**config.mk**
```make
export PLATFORM = ihp-sg13g2
export DESIGN_NAME = mult_share_ctrl
export DESIGN_NICKNAME = d
export VERILOG_FILES = /design/src/rtl/mult_share_pkg.sv /design/src/rtl/rr_arbiter.sv /design/src/rtl/mult_share_ctrl.sv
export SDC_FILE = /design/constraint.sdc
export NUM_CORES = 1
export LEC_CHECK = 0
export BUFFER_PORTS_ARGS = -buffer_cell sg13g2_buf_4
export CELL_PAD_IN_SITES_DETAIL_PLACEMENT = 0
export CELL_PAD_IN_SITES_GLOBAL_PLACEMENT = 1
export CORE_UTILIZATION = 32
export CTS_CLUSTER_DIAMETER = 120
export DETAILED_ROUTE_END_ITERATION = 7
export PLACE_DENSITY = 0.77
export SLEW_MARGIN = 20
export SYNTH_ARGS = -nofsm -noshare
export SYNTH_HDL_FRONTEND = slang
export SYNTH_SLANG_ARGS = --single-unit
```
**constraint.sdc**
```tcl
create_clock -name in_clk -period 2.7 [get_ports in_clk]
set_clock_uncertainty 0.1 [all_clocks]
set_input_delay 0 -clock in_clk [delete_from_list [all_inputs] [get_ports in_clk]]
set_output_delay 0 -clock in_clk [all_outputs]
set_load 0.005 [all_outputs]
```
**src/rtl/mult_share_pkg.sv**
```systemverilog
// mult_share_pkg: shared types and default sizes for the multiplier-sharing
// controller. Imported by mult_share_ctrl.
package mult_share_pkg;

  localparam int NUM_REQ_DEF  = 4;
  localparam int IN_BITS_DEF  = 8;
  localparam int OUT_BITS_DEF = 16;

  typedef enum logic [2:0] {
    IDLE   = 3'd0,
    START  = 3'd1,
    SETTLE = 3'd2,
    WAIT   = 3'd3,
    DONE   = 3'd4
  } state_t;

endpackage

```
**src/rtl/rr_arbiter.sv**
```systemverilog
// rr_arbiter: combinational round-robin picker.
//   req  - request vector
//   ptr  - highest-priority index (search starts here, wraps)
//   gnt  - one-hot grant of the first set req bit at or above ptr, 0 if none
module rr_arbiter #(
  parameter int NUM_REQ = 4
) (
  input  logic [NUM_REQ-1:0]         req,
  input  logic [$clog2(NUM_REQ)-1:0] ptr,
  output logic [NUM_REQ-1:0]         gnt
);

  localparam int PW = $clog2(NUM_REQ);
  localparam int SW = PW + 1;

  // one extra bit so ptr+off never overflows before the wrap subtract
  logic [SW-1:0] sum;
  logic [PW-1:0] idx;
  logic          found;

  always_comb begin
    gnt   = '0;
    found = 1'b0;
    sum   = '0;
    idx   = '0;
    for (int off = 0; off < NUM_REQ; off++) begin
      sum = {1'b0, ptr} + SW'(off);
      if (sum >= SW'(NUM_REQ)) sum = sum - SW'(NUM_REQ);
      idx = sum[PW-1:0];
      if (!found && req[idx]) begin
        gnt[idx] = 1'b1;
        found    = 1'b1;
      end
    end
  end

endmodule

```
**src/rtl/mult_share_ctrl.sv**
```systemverilog
// mult_share_ctrl: shares one sequential multiplier between NUM_REQ clients.
// Round-robin arbitration in IDLE, operands latched at grant, one-cycle start
// pulse, completion wait, then a one-cycle done strobe to the owner.
//
// Ports:
//   in_clk / in_rst          clock (rising), async active-low reset
//   in_req                   per-requester request levels
//   in_a / in_b              packed operands, requester i at [i*IN_BITS +: IN_BITS]
//   out_grant                one-hot owner, grant through done
//   out_done                 one-cycle completion strobe to owner
//   out_prod                 last product, held until next done
//   out_busy                 high whenever not IDLE
//   out_mult_start           start pulse to the multiplier
//   out_mult_a / out_mult_b  latched operands to the multiplier
//   in_mult_finished         multiplier finished flag
//   in_mult_prod             multiplier product
//   out_err                  (MULT_SHARE_TIMEOUT_EN only) timeout flag in done cycle
//
// Build option: define MULT_SHARE_TIMEOUT_EN to abort a WAIT that lasts
// TIMEOUT cycles (done with product 0 and out_err=1).
module mult_share_ctrl
  import mult_share_pkg::*;
#(
  parameter int NUM_REQ  = NUM_REQ_DEF,
  parameter int IN_BITS  = IN_BITS_DEF,
  parameter int OUT_BITS = OUT_BITS_DEF
`ifdef MULT_SHARE_TIMEOUT_EN
  , parameter int TIMEOUT = 64
`endif
) (
  input  logic                        in_clk,
  input  logic                        in_rst,
  input  logic [NUM_REQ-1:0]          in_req,
  input  logic [NUM_REQ*IN_BITS-1:0]  in_a,
  input  logic [NUM_REQ*IN_BITS-1:0]  in_b,
  output logic [NUM_REQ-1:0]          out_grant,
  output logic [NUM_REQ-1:0]          out_done,
  output logic [OUT_BITS-1:0]         out_prod,
  output logic                        out_busy,
  output logic                        out_mult_start,
  output logic [IN_BITS-1:0]          out_mult_a,
  output logic [IN_BITS-1:0]          out_mult_b,
  input  logic                        in_mult_finished,
  input  logic [OUT_BITS-1:0]         in_mult_prod
`ifdef MULT_SHARE_TIMEOUT_EN
  , output logic                      out_err
`endif
);

  localparam int PW = $clog2(NUM_REQ);

  state_t               state, nxt;
  logic [PW-1:0]        ptr, owner, nptr;
  logic [NUM_REQ-1:0]   arb_gnt, grant_q;
  logic [IN_BITS-1:0]   a_sel, b_sel, a_q, b_q;
  logic [OUT_BITS-1:0]  prod_q;
  logic                 tmo;

  rr_arbiter #(.NUM_REQ(NUM_REQ)) u_arb (
    .req (in_req),
    .ptr (ptr),
    .gnt (arb_gnt)
  );

  // one-hot AND-OR operand select
  always_comb begin
    a_sel = '0;
    b_sel = '0;
    for (int i = 0; i < NUM_REQ; i++) begin
      if (arb_gnt[i]) begin
        a_sel = in_a[i*IN_BITS +: IN_BITS];
        b_sel = in_b[i*IN_BITS +: IN_BITS];
      end
    end
  end

  always_comb begin
    owner = '0;
    for (int i = 0; i < NUM_REQ; i++)
      if (grant_q[i]) owner = PW'(i);
  end

  assign nptr = (owner == PW'(NUM_REQ-1)) ? '0 : owner + 1'b1;

`ifdef MULT_SHARE_TIMEOUT_EN
  localparam int CW = $clog2(TIMEOUT+1);
  logic [CW-1:0] wcnt;
  logic          err_q;

  // wcnt counts completed WAIT cycles; abort in the cycle it would reach TIMEOUT
  assign tmo = (state == WAIT) && !in_mult_finished && (wcnt == CW'(TIMEOUT-1));

  always_ff @(posedge in_clk or negedge in_rst) begin
    if (!in_rst) begin
      wcnt  <= '0;
      err_q <= 1'b0;
    end else begin
      wcnt <= (state == WAIT) ? wcnt + 1'b1 : '0;
      if (tmo)                 err_q <= 1'b1;
      else if (state == DONE)  err_q <= 1'b0;
    end
  end

  assign out_err = err_q;
`else
  assign tmo = 1'b0;
`endif

  always_ff @(posedge in_clk or negedge in_rst) begin
    if (!in_rst) state <= IDLE;
    else         state <= nxt;
  end

  // next state and strobes; SETTLE exists because finished may still be high
  // from the previous operation for a cycle after start
  always_comb begin
    nxt            = state;
    out_busy       = 1'b1;
    out_mult_start = 1'b0;
    out_done       = '0;
    case (state)
      IDLE: begin
        out_busy = 1'b0;
        if (|in_req) nxt = START;
      end
      START: begin
        out_mult_start = 1'b1;
        nxt            = SETTLE;
      end
      SETTLE: nxt = WAIT;
      WAIT:   if (in_mult_finished || tmo) nxt = DONE;
      DONE: begin
        out_done = grant_q;
        nxt      = IDLE;
      end
      default: nxt = IDLE;
    endcase
  end

  always_ff @(posedge in_clk or negedge in_rst) begin
    if (!in_rst) begin
      grant_q <= '0;
      a_q     <= '0;
      b_q     <= '0;
      prod_q  <= '0;
      ptr     <= '0;
    end else begin
      case (state)
        IDLE: if (|in_req) begin
          grant_q <= arb_gnt;
          a_q     <= a_sel;
          b_q     <= b_sel;
        end
        WAIT: begin
          if (in_mult_finished) prod_q <= in_mult_prod;
          else if (tmo)         prod_q <= '0;
        end
        DONE: begin
          grant_q <= '0;
          ptr     <= nptr;
        end
        default: ;
      endcase
    end
  end

  assign out_grant  = grant_q;
  assign out_prod   = prod_q;
  assign out_mult_a = a_q;
  assign out_mult_b = b_q;

endmodule

```
==> metrics.log, run 1 <==
[metrics] power spent charging and discharging nets: 0.000675 W
[metrics] post-layout power: 0.00283 W
[metrics] Reg2Reg Depth: 7
[metrics] library cell contributing the largest single delay on the critical path: sg13g2_a221oi_1
[metrics] syn_area_per_cell: 19.2 µm²
[metrics] routed wire length: 11700 µm
[metrics] max-slew violation count: 0
[metrics] leading register cell type out of synthesis: sg13g2_dfrbpq_1
[metrics] via count of the first global-routing pass: about 2400
[metrics] global-route wire length before repair: 17400 µm
[metrics] I/O pin count: ~130
[metrics] total inserted antenna cells: 0
[metrics] Comb pwr share: 0.428
[metrics] number of max-capacitance violations reported: 0
[metrics] filler cell count in the final layout: 585
[metrics] relative slew slack: 0.756
[metrics] Clock power frac: 0.095
[metrics] required time at the worst-slack endpoint: 2.71 ns
[metrics] x dimension of the die: around 140 µm
[metrics] netlist area before placement: 3760 µm²
[metrics] fin crit share: 0.895
[metrics] TritonRoute pass-1 iters: 4
[metrics] post-synth net total: 283
[metrics] dominant cell type by count on the critical path: sg13g2_dlygate4sd3_1
[metrics] Placement Rows: 28
[metrics] number of DRC violations after detailed-routing iteration 0: 123
[metrics] reg-to-reg setup timing slack: roughly 0.35 ns
[metrics] number of tap cells added at floorplan: 0
[metrics] Metal2 routing resource usage after global routing: 0.199
[metrics] Initial Utilization: 0.329
[metrics] post-route setup slack: roughly 0.28 ns
[metrics] WL Metal3: slightly above 5000 µm
[metrics] CTS max path bufs: 2
[metrics] Metal4 GRT Util: 0
[metrics] initial antenna violation count: 0
[metrics] post-synthesis cell count: 196
[metrics] post-place instance area: roughly 5600 µm²
[metrics] amount of wire on Metal4 after detailed routing: about 160 µm
[metrics] hold bufs inserted after CTS: 68
[metrics] via count: 2282
[metrics] total number of nets in the final design: 499
[metrics] peak supply drop: 0.00390 V
[metrics] proportion of synthesized area in mux cells: 0.0826
[metrics] largest stage delay on the critical path: 0.52 ns
[metrics] CTS tree: built
[metrics] crit path max fanout: 8
[metrics] Worst setup SP type: primary input
[metrics] TritonCTS buffer count: 9
[metrics] worst hold slack after final layout: approximately 0.016 ns
[metrics] post-synthesis to final-layout area growth: 82.2%
[metrics] class of the most critical setup path: primary input to flip-flop
[metrics] # setup viols final: 0
[metrics] slew at the pin closest to its max-slew limit: 0.612 ns
[metrics] Metal2 routed wirelength after detailed routing: 6480 µm
[metrics] Worst EP arrival: 2.43 ns
[metrics] RSZ-0062 raised after global routing: false
[metrics] timing endpoint of the critical path: out_mult_a[5]$_DFFE_PN0P_
[metrics] clk sink count: 41
[metrics] sequential group share of total power: 0.476
[metrics] # H-tree levels: 3
[metrics] antenna viol nets, final: 0
[metrics] number of max-fanout violations in the final report: 0
[metrics] number of buffers inserted by port buffering: 128
[metrics] post-detailed-route wirelength per cell: 28.0 µm
[metrics] most used routing layer in global routing: Metal2
[metrics] remaining routing DRC violations: 0
[metrics] overflow left after global routing: 0
[metrics] dominant combinational cell family by area after synthesis: compound AO/OA/AOI/OAI gates
[metrics] worst flop-to-flop path endpoint: out_mult_a[5]$_DFFE_PN0P_
[metrics] detailed placement HPWL: 8510 µm
[metrics] power density over the cells: 414 nW/µm²
[metrics] core region area: 11400 µm²
[metrics] beginning of the worst register-to-register path: ptr[1]$_DFFE_PN0P_
[metrics] start point of the critical path: in_req[3]
[metrics] root cell of the clock tree: sg13g2_buf_4
[metrics] final hold violation count: 0
[metrics] peak clock frequency supported by timing: 414 MHz
[metrics] worst-skew pair later-pin latency: 0.22 ns
[metrics] critical path buffer and inverter count: 5
[metrics] combined global-route utilization of all metal layers: 0.0763
[metrics] height of the die: 143 µm
[metrics] static leakage: approximately 360 nW
[metrics] weighted congestion reported at the end of routability-driven placement: roughly 0.55
[metrics] run status: complete, no violations
[metrics] area share of xor/xnor cells in the synthesized design: 0
[metrics] number of buffers inserted to repair setup after CTS: 0
[metrics] fraction of layout instances using a drive strength above 1: 0.348
[metrics] post-synthesis register bit count: 41
[metrics] DR vias/cell: 5.47
[metrics] internal power: 0.00216 W
[metrics] Placement Setup Slack: 1.15 ns
[metrics] count of instances resized after the clock tree is built: 0
[metrics] kind of end point of the critical path: flip-flop
[metrics] sum of negative setup slack: 0 ns
[metrics] CP Depth: 9
[metrics] complex-gate fraction of the synthesized area: 0.214
[metrics] total non-filler cell area in the finished layout: between 6000 and 7000 µm²
[metrics] Metal3 demand-to-capacity share in global routing: 0.116
[metrics] minimum clock period after layout: approximately 2.4 ns
[metrics] series of cell instances along the critical path: dlygate4sd3_1 > buf_4 > or2_2 > a221oi_1 > buf_1 > a22oi_1 > dlygate4sd3_1 > a22oi_1 > dlygate4sd3_1
[metrics] Die Outline Area: 20500 µm²
[metrics] clk slew on worst S/H paths: 0.05 ns
[metrics] Distinct cells, synth: 25
[metrics] cell family with most CP delay: buffers and inverters
[metrics] share of the yosys chip area belonging to registers: 0.535
[metrics] proportion of total power due to net switching: 0.238
[metrics] Yosys warning count: 1
[metrics] class of the tightest hold or removal check: primary input to flip-flop
[metrics] largest net degree at the start of global routing: 9
[metrics] simple-gate share of the synthesized area: 0.0783
## routing by layer
layer	vias up	share of wire
Metal1	1193	-
Metal2	1059	0.55
Metal3	30	0.43
Metal4	0	0.014
Metal5	-	0
## cells in the mapped netlist, drive strengths merged, types with 5 or more instances
master | n | area share
nand2b | 5 | 0.014
o21ai | 9 | 0.022
and2 | 6 | 0.014
a221oi | 17 | 0.066
inv | 22 | 0.032
buf | 14 | 0.058
a21oi | 6 | 0.016
nand2 | 6 | 0.012
mux2 | 17 | 0.083
a22oi | 36 | 0.10
dfrbpq | 41 | 0.53
nor2 | 9 | 0.020
## placed cells by master, fill, tap and decap left out
| cell type | netlist | layout |
|---|---|---|
| sg13g2_a21o_1 | 2 | 2 |
| sg13g2_a21oi_1 | 5 | 5 |
| sg13g2_a21oi_2 | 1 | 1 |
| sg13g2_a221oi_1 | 17 | 17 |
| sg13g2_a22oi_1 | 36 | 36 |
| sg13g2_and2_1 | 6 | 6 |
| sg13g2_buf_1 | 1 | 23 |
| sg13g2_buf_4 | 1 | 137 |
| sg13g2_dfrbpq_1 | 41 | 41 |
| sg13g2_dlygate4sd3_1 | 0 | 68 |
| sg13g2_inv_1 | 22 | 29 |
| sg13g2_mux2_1 | 16 | 16 |
| sg13g2_mux2_2 | 1 | 1 |
| sg13g2_nand2_1 | 6 | 6 |
| sg13g2_nand2b_1 | 4 | 4 |
| sg13g2_nand2b_2 | 1 | 1 |
| sg13g2_nand3_1 | 2 | 2 |
| sg13g2_nor2_1 | 6 | 6 |
| sg13g2_nor2_2 | 3 | 3 |
| sg13g2_nor3_1 | 1 | 1 |
| sg13g2_nor4_2 | 1 | 1 |
| sg13g2_o21ai_1 | 9 | 9 |
| sg13g2_or2_1 | 1 | 1 |
| sg13g2_or2_2 | 1 | 1 |
## state kept, by name, indices dropped and copies added (netlist names)
register / flops
out_mult_a: 8
ptr: 2
out_mult_b: 8
out_grant: 4
state: 3
out_prod: 16
## power by group through the flow
stage | combinational (W) | sequential (W) | clock, W
floorplan | 0.000457 | 0.00133 | 0
global placement | 0.000894 | 0.00135 | 0
detailed placement | 0.000912 | 0.00135 | 0
CTS | 0.00120 | 0.00135 | 0.000279
global route | 0.00131 | 0.00138 | 0.000308
finish | 0.00121 | 0.00135 | 0.000271
## cell type report
cell class | instances | area (µm²) | share of cell area
repair buffers | 219 | 3140 | 0.458
flip-flops and latches | 41 | 2010 | 0.294
inverters | 22 | 120 | 0.0175
clock inverters | 7 | 38.1 | 0.00557
multi-input cells | 119 | 1410 | 0.206
clock buffers | 9 | 131 | 0.0191
## tightest hold or removal path, stage by stage
cell and delay, ns:
sg13g2_buf_4 0.08, sg13g2_nor4_2 0.07, sg13g2_a22oi_1 0.08, sg13g2_o21ai_1 0.07
## per-stage QoR
step / instances / util
after global routing: 417 / 0.599
after global placement: 333 / 0.487
after floorplan: 196 / -
after detailed placement: 333 / 0.487
after CTS: 417 / 0.599
final: 417 / 0.599
## cells by family after synthesis
logic type	after synthesis
AO/OA/AOI/OAI	70
flip-flops	41
buffers and inverters	36
AND/OR/NAND/NOR	32
multiplexers	17
## how the worst min path moves through the flow
| stage | startpoint | end | slack [ns] | cells after the start |
|---|---|---|---|---|
| 2_1_floorplan | in_rst | out_grant[0]$_DFFE_PN0P_ | -0.003 | 0 |
| 3_3_place_gp | in_mult_prod[5] | out_prod[5]$_DFFE_PN0P_ | 0.09 | 2 |
| 3_5_place_dp | in_mult_prod[1] | out_prod[1]$_DFFE_PN0P_ | 0.09 | 2 |
| 4_1_cts | in_req[1] | out_grant[0]$_DFFE_PN0P_ | 0.0007 | 4 |
| 5_1_grt | in_req[2] | out_grant[0]$_DFFE_PN0P_ | 0.02 | 4 |
| 6_report | in_req[2] | out_grant[0]$_DFFE_PN0P_ | 0.02 | 4 |
No activity file was read; power rests on OpenSTA's default activity.
==> run 2, diff against run 1 <==
- clock period: 2.7 -> 2.52 ns (I/O delays scaled with it)
==> run 2 against run 1 <==
Critical path depth unchanged; non-clock buffer count unchanged; register-to-register slack lost 0.15 ns; combinational power up 7%; largest power group unchanged.
==> metrics.log, run 2 (synthesized netlist as in run 1, its figures left out) <==
[metrics] amount of wire on Metal4 after detailed routing: 94 µm
[metrics] Worst EP arrival: 2.40 ns
[metrics] power density over the cells: 442 nW/µm²
[metrics] I/O pin count: around 130
[metrics] RSZ-0062 raised after global routing: false
[metrics] remaining routing DRC violations: 0
[metrics] Reg2Reg Depth: 7
[metrics] DR vias/cell: 5.39
[metrics] overflow left after global routing: 0
[metrics] max FFs per register: 16
[metrics] number of DRC violations after detailed-routing iteration 0: 102
[metrics] height of the die: 143 µm
[metrics] core region area: 11400 µm²
[metrics] detailed placement HPWL: 8580 µm
[metrics] TritonCTS buffer count: 9
[metrics] peak supply drop: 0.00660 V
[metrics] most frequent standard cell in the layout excluding fill and tap cells: sg13g2_buf_4
[metrics] clk sink count: 41
[metrics] largest stage delay on the critical path: 0.55 ns
[metrics] Die Outline Area: roughly 20000 µm²
[metrics] minimum clock period after layout: 2.39 ns
[metrics] Hold Path Stages: 4
[metrics] largest net degree at the start of global routing: 9
[metrics] post-synthesis to final-layout area growth: 82.2%
[metrics] x dimension of the die: 143 µm
[metrics] initial antenna violation count: 0
[metrics] TritonRoute pass-1 iters: 4
[metrics] relative slew slack: 0.741
[metrics] Placement Rows: 28
[metrics] number of max-capacitance violations reported: 0
[metrics] combined global-route utilization of all metal layers: 0.0740
[metrics] beginning of the worst register-to-register path: ptr[0]$_DFFE_PN0P_
[metrics] Worst setup SP type: primary input
[metrics] antenna viol nets, final: 0
[metrics] global-route wire length before repair: 16900 µm
[metrics] kind of end point of the critical path: flip-flop
[metrics] Initial Utilization: 0.329
[metrics] library cell contributing the largest single delay on the critical path: sg13g2_a221oi_1
[metrics] CP Depth: 9
[metrics] static leakage: between 300 and 400 nW
[metrics] class of the most critical setup path: primary input to flip-flop
[metrics] post-place instance area: 5560 µm²
[metrics] CTS max path bufs: 2
[metrics] total non-filler cell area in the finished layout: between 6000 and 7000 µm²
[metrics] dominant cell type by count on the critical path: sg13g2_dlygate4sd3_1
[metrics] crit path max fanout: 8
[metrics] run status: complete, no violations
[metrics] root cell of the clock tree: sg13g2_buf_4
[metrics] commonest cells after routing, fill and taps aside: sg13g2_buf_4, sg13g2_dlygate4sd3_1, sg13g2_dfrbpq_1, sg13g2_a22oi_1, sg13g2_inv_1
[metrics] class of the tightest hold or removal check: primary input to flip-flop
[metrics] WL Metal3: 5010 µm
[metrics] start point of the critical path: in_req[3]
[metrics] slew at the pin closest to its max-slew limit: 0.650 ns
[metrics] worst-skew pair later-pin latency: 0.22 ns
[metrics] number of tap cells added at floorplan: 0
[metrics] reg-to-reg setup timing slack: 0.20 ns
[metrics] # setup viols final: 0
[metrics] total number of nets in the final design: 499
[metrics] critical path buffer and inverter count: 5
[metrics] cell family with most CP delay: buffers and inverters
[metrics] CTS tree: built
[metrics] total inserted antenna cells: 0
[metrics] sum of negative setup slack: 0 ns
[metrics] launch point of the worst hold path: in_req[2]
[metrics] post-detailed-route wirelength per cell: 27.2 µm
[metrics] max-slew violation count: 0
[metrics] peak clock frequency supported by timing: 418 MHz
[metrics] via count: 2249
[metrics] # H-tree levels: 3
[metrics] via count of the first global-routing pass: approximately 2400
[metrics] Metal2 routed wirelength after detailed routing: 6250 µm
[metrics] final hold violation count: 0
[metrics] series of cell instances along the critical path: dlygate4sd3_1 > buf_4 > or2_2 > a221oi_1 > buf_1 > a22oi_1 > dlygate4sd3_1 > a22oi_1 > dlygate4sd3_1
[metrics] required time at the worst-slack endpoint: 2.52 ns
[metrics] number of max-fanout violations in the final report: 0
[metrics] number of buffers inserted by port buffering: 128
[metrics] fin crit share: 0.950
[metrics] routed wire length: 11400 µm
[metrics] fraction of layout instances using a drive strength above 1: 0.348
[metrics] clk slew on worst S/H paths: 0.04 ns
[metrics] weighted congestion reported at the end of routability-driven placement: around 0.55
run 2: layout make-up:
class                           count  area (µm²)
Fill cell                         599        4590
Timing Repair Buffer              219        3140
Multi-Input combinational cell    119        1410
Clock buffer                        9         131
Inverter                           22         120
Clock inverter                      7        38.1
Sequential cell                    41        2010
run 2: final timing paths:
kind                                             end
setup / recovery           out_mult_a[7]$_DFFE_PN0P_
min in group asynchronous         ptr[0]$_DFFE_PN0P_
hold / removal              out_grant[0]$_DFFE_PN0P_
hold reg to reg              out_prod[4]$_DFFE_PN0P_
setup reg to reg           out_mult_a[7]$_DFFE_PN0P_
max in group asynchronous  out_mult_b[0]$_DFFE_PN0P_
run 2: worst register-to-register path, delay by kind of cell, from the launching register on:
family | cells | stage delay, ns
flops | 1 | 0.21
compound gates | 3 | 0.74
buf+inv | 4 | 1.16
run 2: report_power, final:
part | internal, W | switching [W]
clock network | 0.000140 | 0.000149
registers | 0.00131 | 0.000136
logic | 0.000863 | 0.000426
total | 0.00231 | 0.000710
run 2: per-stage QoR:
stage	hold WS [ns]	worst slack (ns)	cells	utilization	power, W
2_1_floorplan	-0.00299	1.44	196	-	0.00191
3_5_place_dp	0.0949	0.960	333	0.487	0.00242
4_1_cts	0.00108	0.177	417	0.599	0.00303
3_3_place_gp	0.0944	1.01	333	0.487	0.00241
5_1_grt	0.0171	0.0161	417	0.599	0.00319
6_report	0.0140	0.127	417	0.599	0.00302
run 2: routing by layer:
metal   vias to the layer above  share of wire  GRT usage
Metal1                     1196              -          -
Metal2                     1021           0.55      0.188
Metal3                       32           0.44      0.116
Metal4                        0         0.0083          0
Metal5                        -              0          0
run 2: timing repair:
action / in CTS / in global routing
endpoints found under the setup margin: 0 / 0
hold buffers: 68 / 0
hold endpoints to repair: 40 / 0
setup buffers: 0 / 0
gates resized for setup: 0 / 0
==> run 3, diff against run 2 <==
- RECOVER_POWER: not set -> 100
==> run 3 against run 2 <==
First-iteration DRC count grew 29%; global-route usage is the same; largest power group unchanged; power shrank 2.7%; via count grew 1.8%; count of clock-buffer cells in the layout is the same; final area shrank 0.45%; setup slack gained 0.015 ns; combinational power shrank 5%.
==> metrics.log, run 3 (synthesized netlist as in run 1, its figures left out) <==
[metrics] final hold violation count: 0
[metrics] launch point of the worst hold path: in_req[2]
[metrics] static leakage: between 300 and 400 nW
[metrics] Hold Path Stages: 5
[metrics] clk slew on worst S/H paths: 0.04 ns
[metrics] routed wire length: around 11000 µm
[metrics] # setup viols final: 0
[metrics] run status: complete, no violations
[metrics] DR vias/cell: 5.49
[metrics] clk sink count: 41
[metrics] via count of the first global-routing pass: 2435
[metrics] overflow left after global routing: 0
[metrics] count of instances resized after the clock tree is built: 0
[metrics] class of the most critical setup path: primary input to flip-flop
[metrics] worst flop-to-flop path endpoint: out_mult_a[7]$_DFFE_PN0P_
[metrics] largest net degree at the start of global routing: 9
[metrics] slew at the pin closest to its max-slew limit: 0.641 ns
[metrics] height of the die: 143 µm
[metrics] x dimension of the die: roughly 140 µm
[metrics] Placement Rows: 28
[metrics] number of tap cells added at floorplan: 0
[metrics] max-slew violation count: 0
[metrics] worst hold slack after final layout: 0.0568 ns
[metrics] Die Outline Area: 20500 µm²
[metrics] Initial Utilization: 0.329
[metrics] initial antenna violation count: 0
[metrics] peak clock frequency supported by timing: 420 MHz
[metrics] max FFs per register: 16
[metrics] RSZ-0062 raised after global routing: false
[metrics] CTS tree: built
[metrics] crit path max fanout: 8
[metrics] core region area: 11400 µm²
[metrics] Worst setup SP type: primary input
[metrics] weighted congestion reported at the end of routability-driven placement: 0.548
[metrics] number of max-capacitance violations reported: 0
[metrics] TritonRoute pass-1 iters: 4
[metrics] relative slew slack: 0.744
[metrics] via count: 2289
[metrics] peak supply drop: 0.00640 V
[metrics] TritonCTS buffer count: 9
[metrics] class of the tightest hold or removal check: primary input to flip-flop
[metrics] post-detailed-route wirelength per cell: ~27 µm
[metrics] Min-Delay Endpoint: out_grant[2]$_DFFE_PN0P_
[metrics] beginning of the worst register-to-register path: ptr[0]$_DFFE_PN0P_
[metrics] filler cell count in the final layout: 600
[metrics] root cell of the clock tree: sg13g2_buf_4
[metrics] detailed placement HPWL: 8580 µm
[metrics] sum of negative setup slack: 0 ns
[metrics] minimum clock period after layout: 2.38 ns
[metrics] power density over the cells: 432 nW/µm²
[metrics] worst-skew pair later-pin latency: 0.22 ns
[metrics] antenna viol nets, final: 0
[metrics] commonest cells after routing, fill and taps aside: sg13g2_buf_4, sg13g2_dlygate4sd3_1, sg13g2_dlygate4sd2_1, sg13g2_dfrbpq_1, sg13g2_a22oi_1
[metrics] number of buffers inserted by port buffering: 128
[metrics] # H-tree levels: 3
[metrics] number of DRC violations after detailed-routing iteration 0: between 100 and 150
[metrics] CTS max path bufs: 2
[metrics] global-route wire length before repair: 16900 µm
[metrics] combined global-route utilization of all metal layers: 0.0740
[metrics] Placement Setup Slack: 0.960 ns
[metrics] I/O pin count: about 130
[metrics] required time at the worst-slack endpoint: approximately 2.5 ns
[metrics] Reg2Reg Depth: 7
[metrics] kind of end point of the critical path: flip-flop
[metrics] post-route setup slack: ~0.14 ns
[metrics] fraction of layout instances using a drive strength above 1: 0.235
[metrics] reg-to-reg setup timing slack: 0.21 ns
[metrics] total inserted antenna cells: 0
[metrics] share of the core filled with cells: 0.596
[metrics] Worst EP arrival: 2.38 ns
[metrics] post-synthesis to final-layout area growth: 81.4%
[metrics] most frequent standard cell in the layout excluding fill and tap cells: sg13g2_buf_4
[metrics] fin crit share: 0.944
[metrics] remaining routing DRC violations: 0
[metrics] number of max-fanout violations in the final report: 0
[metrics] total number of nets in the final design: approximately 500
==> run 3: cell types whose count changed in the layout (fill, tap and decap cells not counted), sizes merged <==
| cell | change |
|---|---|
| buf | -42 |
| dlygate4sd2 | +42 |
==> run 3: layout make-up <==
cell class	instances	area [µm²]	share of cell area
Clock buffer	9	131	0.0192
Clock inverter	7	38.1	0.00559
Inverter	22	120	0.0176
Multi-Input combinational cell	119	1390	0.204
Sequential cell	41	2010	0.295
Timing Repair Buffer	219	3130	0.459
==> run 3: timing repair <==
item | CTS | global route
endpoints found under the hold margin | 40 | 0
hold buffers | 68 | 0
setup buffers | 0 | 0
==> run 3: power by group <==
part           switching, W  internal [W]  total (W)
registers          0.000110       0.00131    0.00142
clock network      0.000148      0.000139   0.000288
logic              0.000423      0.000812    0.00123
==> run 3: layer usage <==
metal,vias to the layer above,GRT usage,wire (µm),part of all wire
Metal5,-,0,0,0
Metal4,0,0,307,0.027
Metal3,40,0.116,5060,0.44
Metal2,1051,0.188,6040,0.53
Metal1,1198,-,-,-
==> run 3: how the worst max path moves through the flow <==
stage / start / endpoint / slack (ns) / depth (start not counted)
5_1_grt: in_req[3] / out_mult_a[4]$_DFFE_PN0P_ / 0.02 / 9
2_1_floorplan: state[0]$_DFFE_PN0P_ / out_prod[10]$_DFFE_PN0P_ / 1.44 / 4
6_report: in_req[3] / out_mult_a[7]$_DFFE_PN0P_ / 0.14 / 9
3_3_place_gp: ptr[1]$_DFFE_PN0P_ / out_mult_a[4]$_DFFE_PN0P_ / 1.01 / 8
3_5_place_dp: ptr[1]$_DFFE_PN0P_ / out_mult_a[4]$_DFFE_PN0P_ / 0.96 / 8
4_1_cts: in_req[3] / out_mult_a[4]$_DFFE_PN0P_ / 0.18 / 9
==> run 3: stage by stage <==
stage          cell area, µm²  instances  power (W)
2_1_floorplan            3760        196    0.00191
3_3_place_gp             5560        333    0.00241
3_5_place_dp             5560        333    0.00242
4_1_cts                  6840        417    0.00303
5_1_grt                  6810        417    0.00312
6_report                 6810        417    0.00294
==> run 3: worst max-delay path, cell delays in order <==
cell,delay [ns]
sg13g2_dlygate4sd3_1,0.36
sg13g2_buf_4,0.08
sg13g2_or2_2,0.13
sg13g2_a221oi_1,0.54
sg13g2_buf_1,0.29
sg13g2_a22oi_1,0.12
sg13g2_dlygate4sd3_1,0.41
sg13g2_a22oi_1,0.07
sg13g2_dlygate4sd3_1,0.38
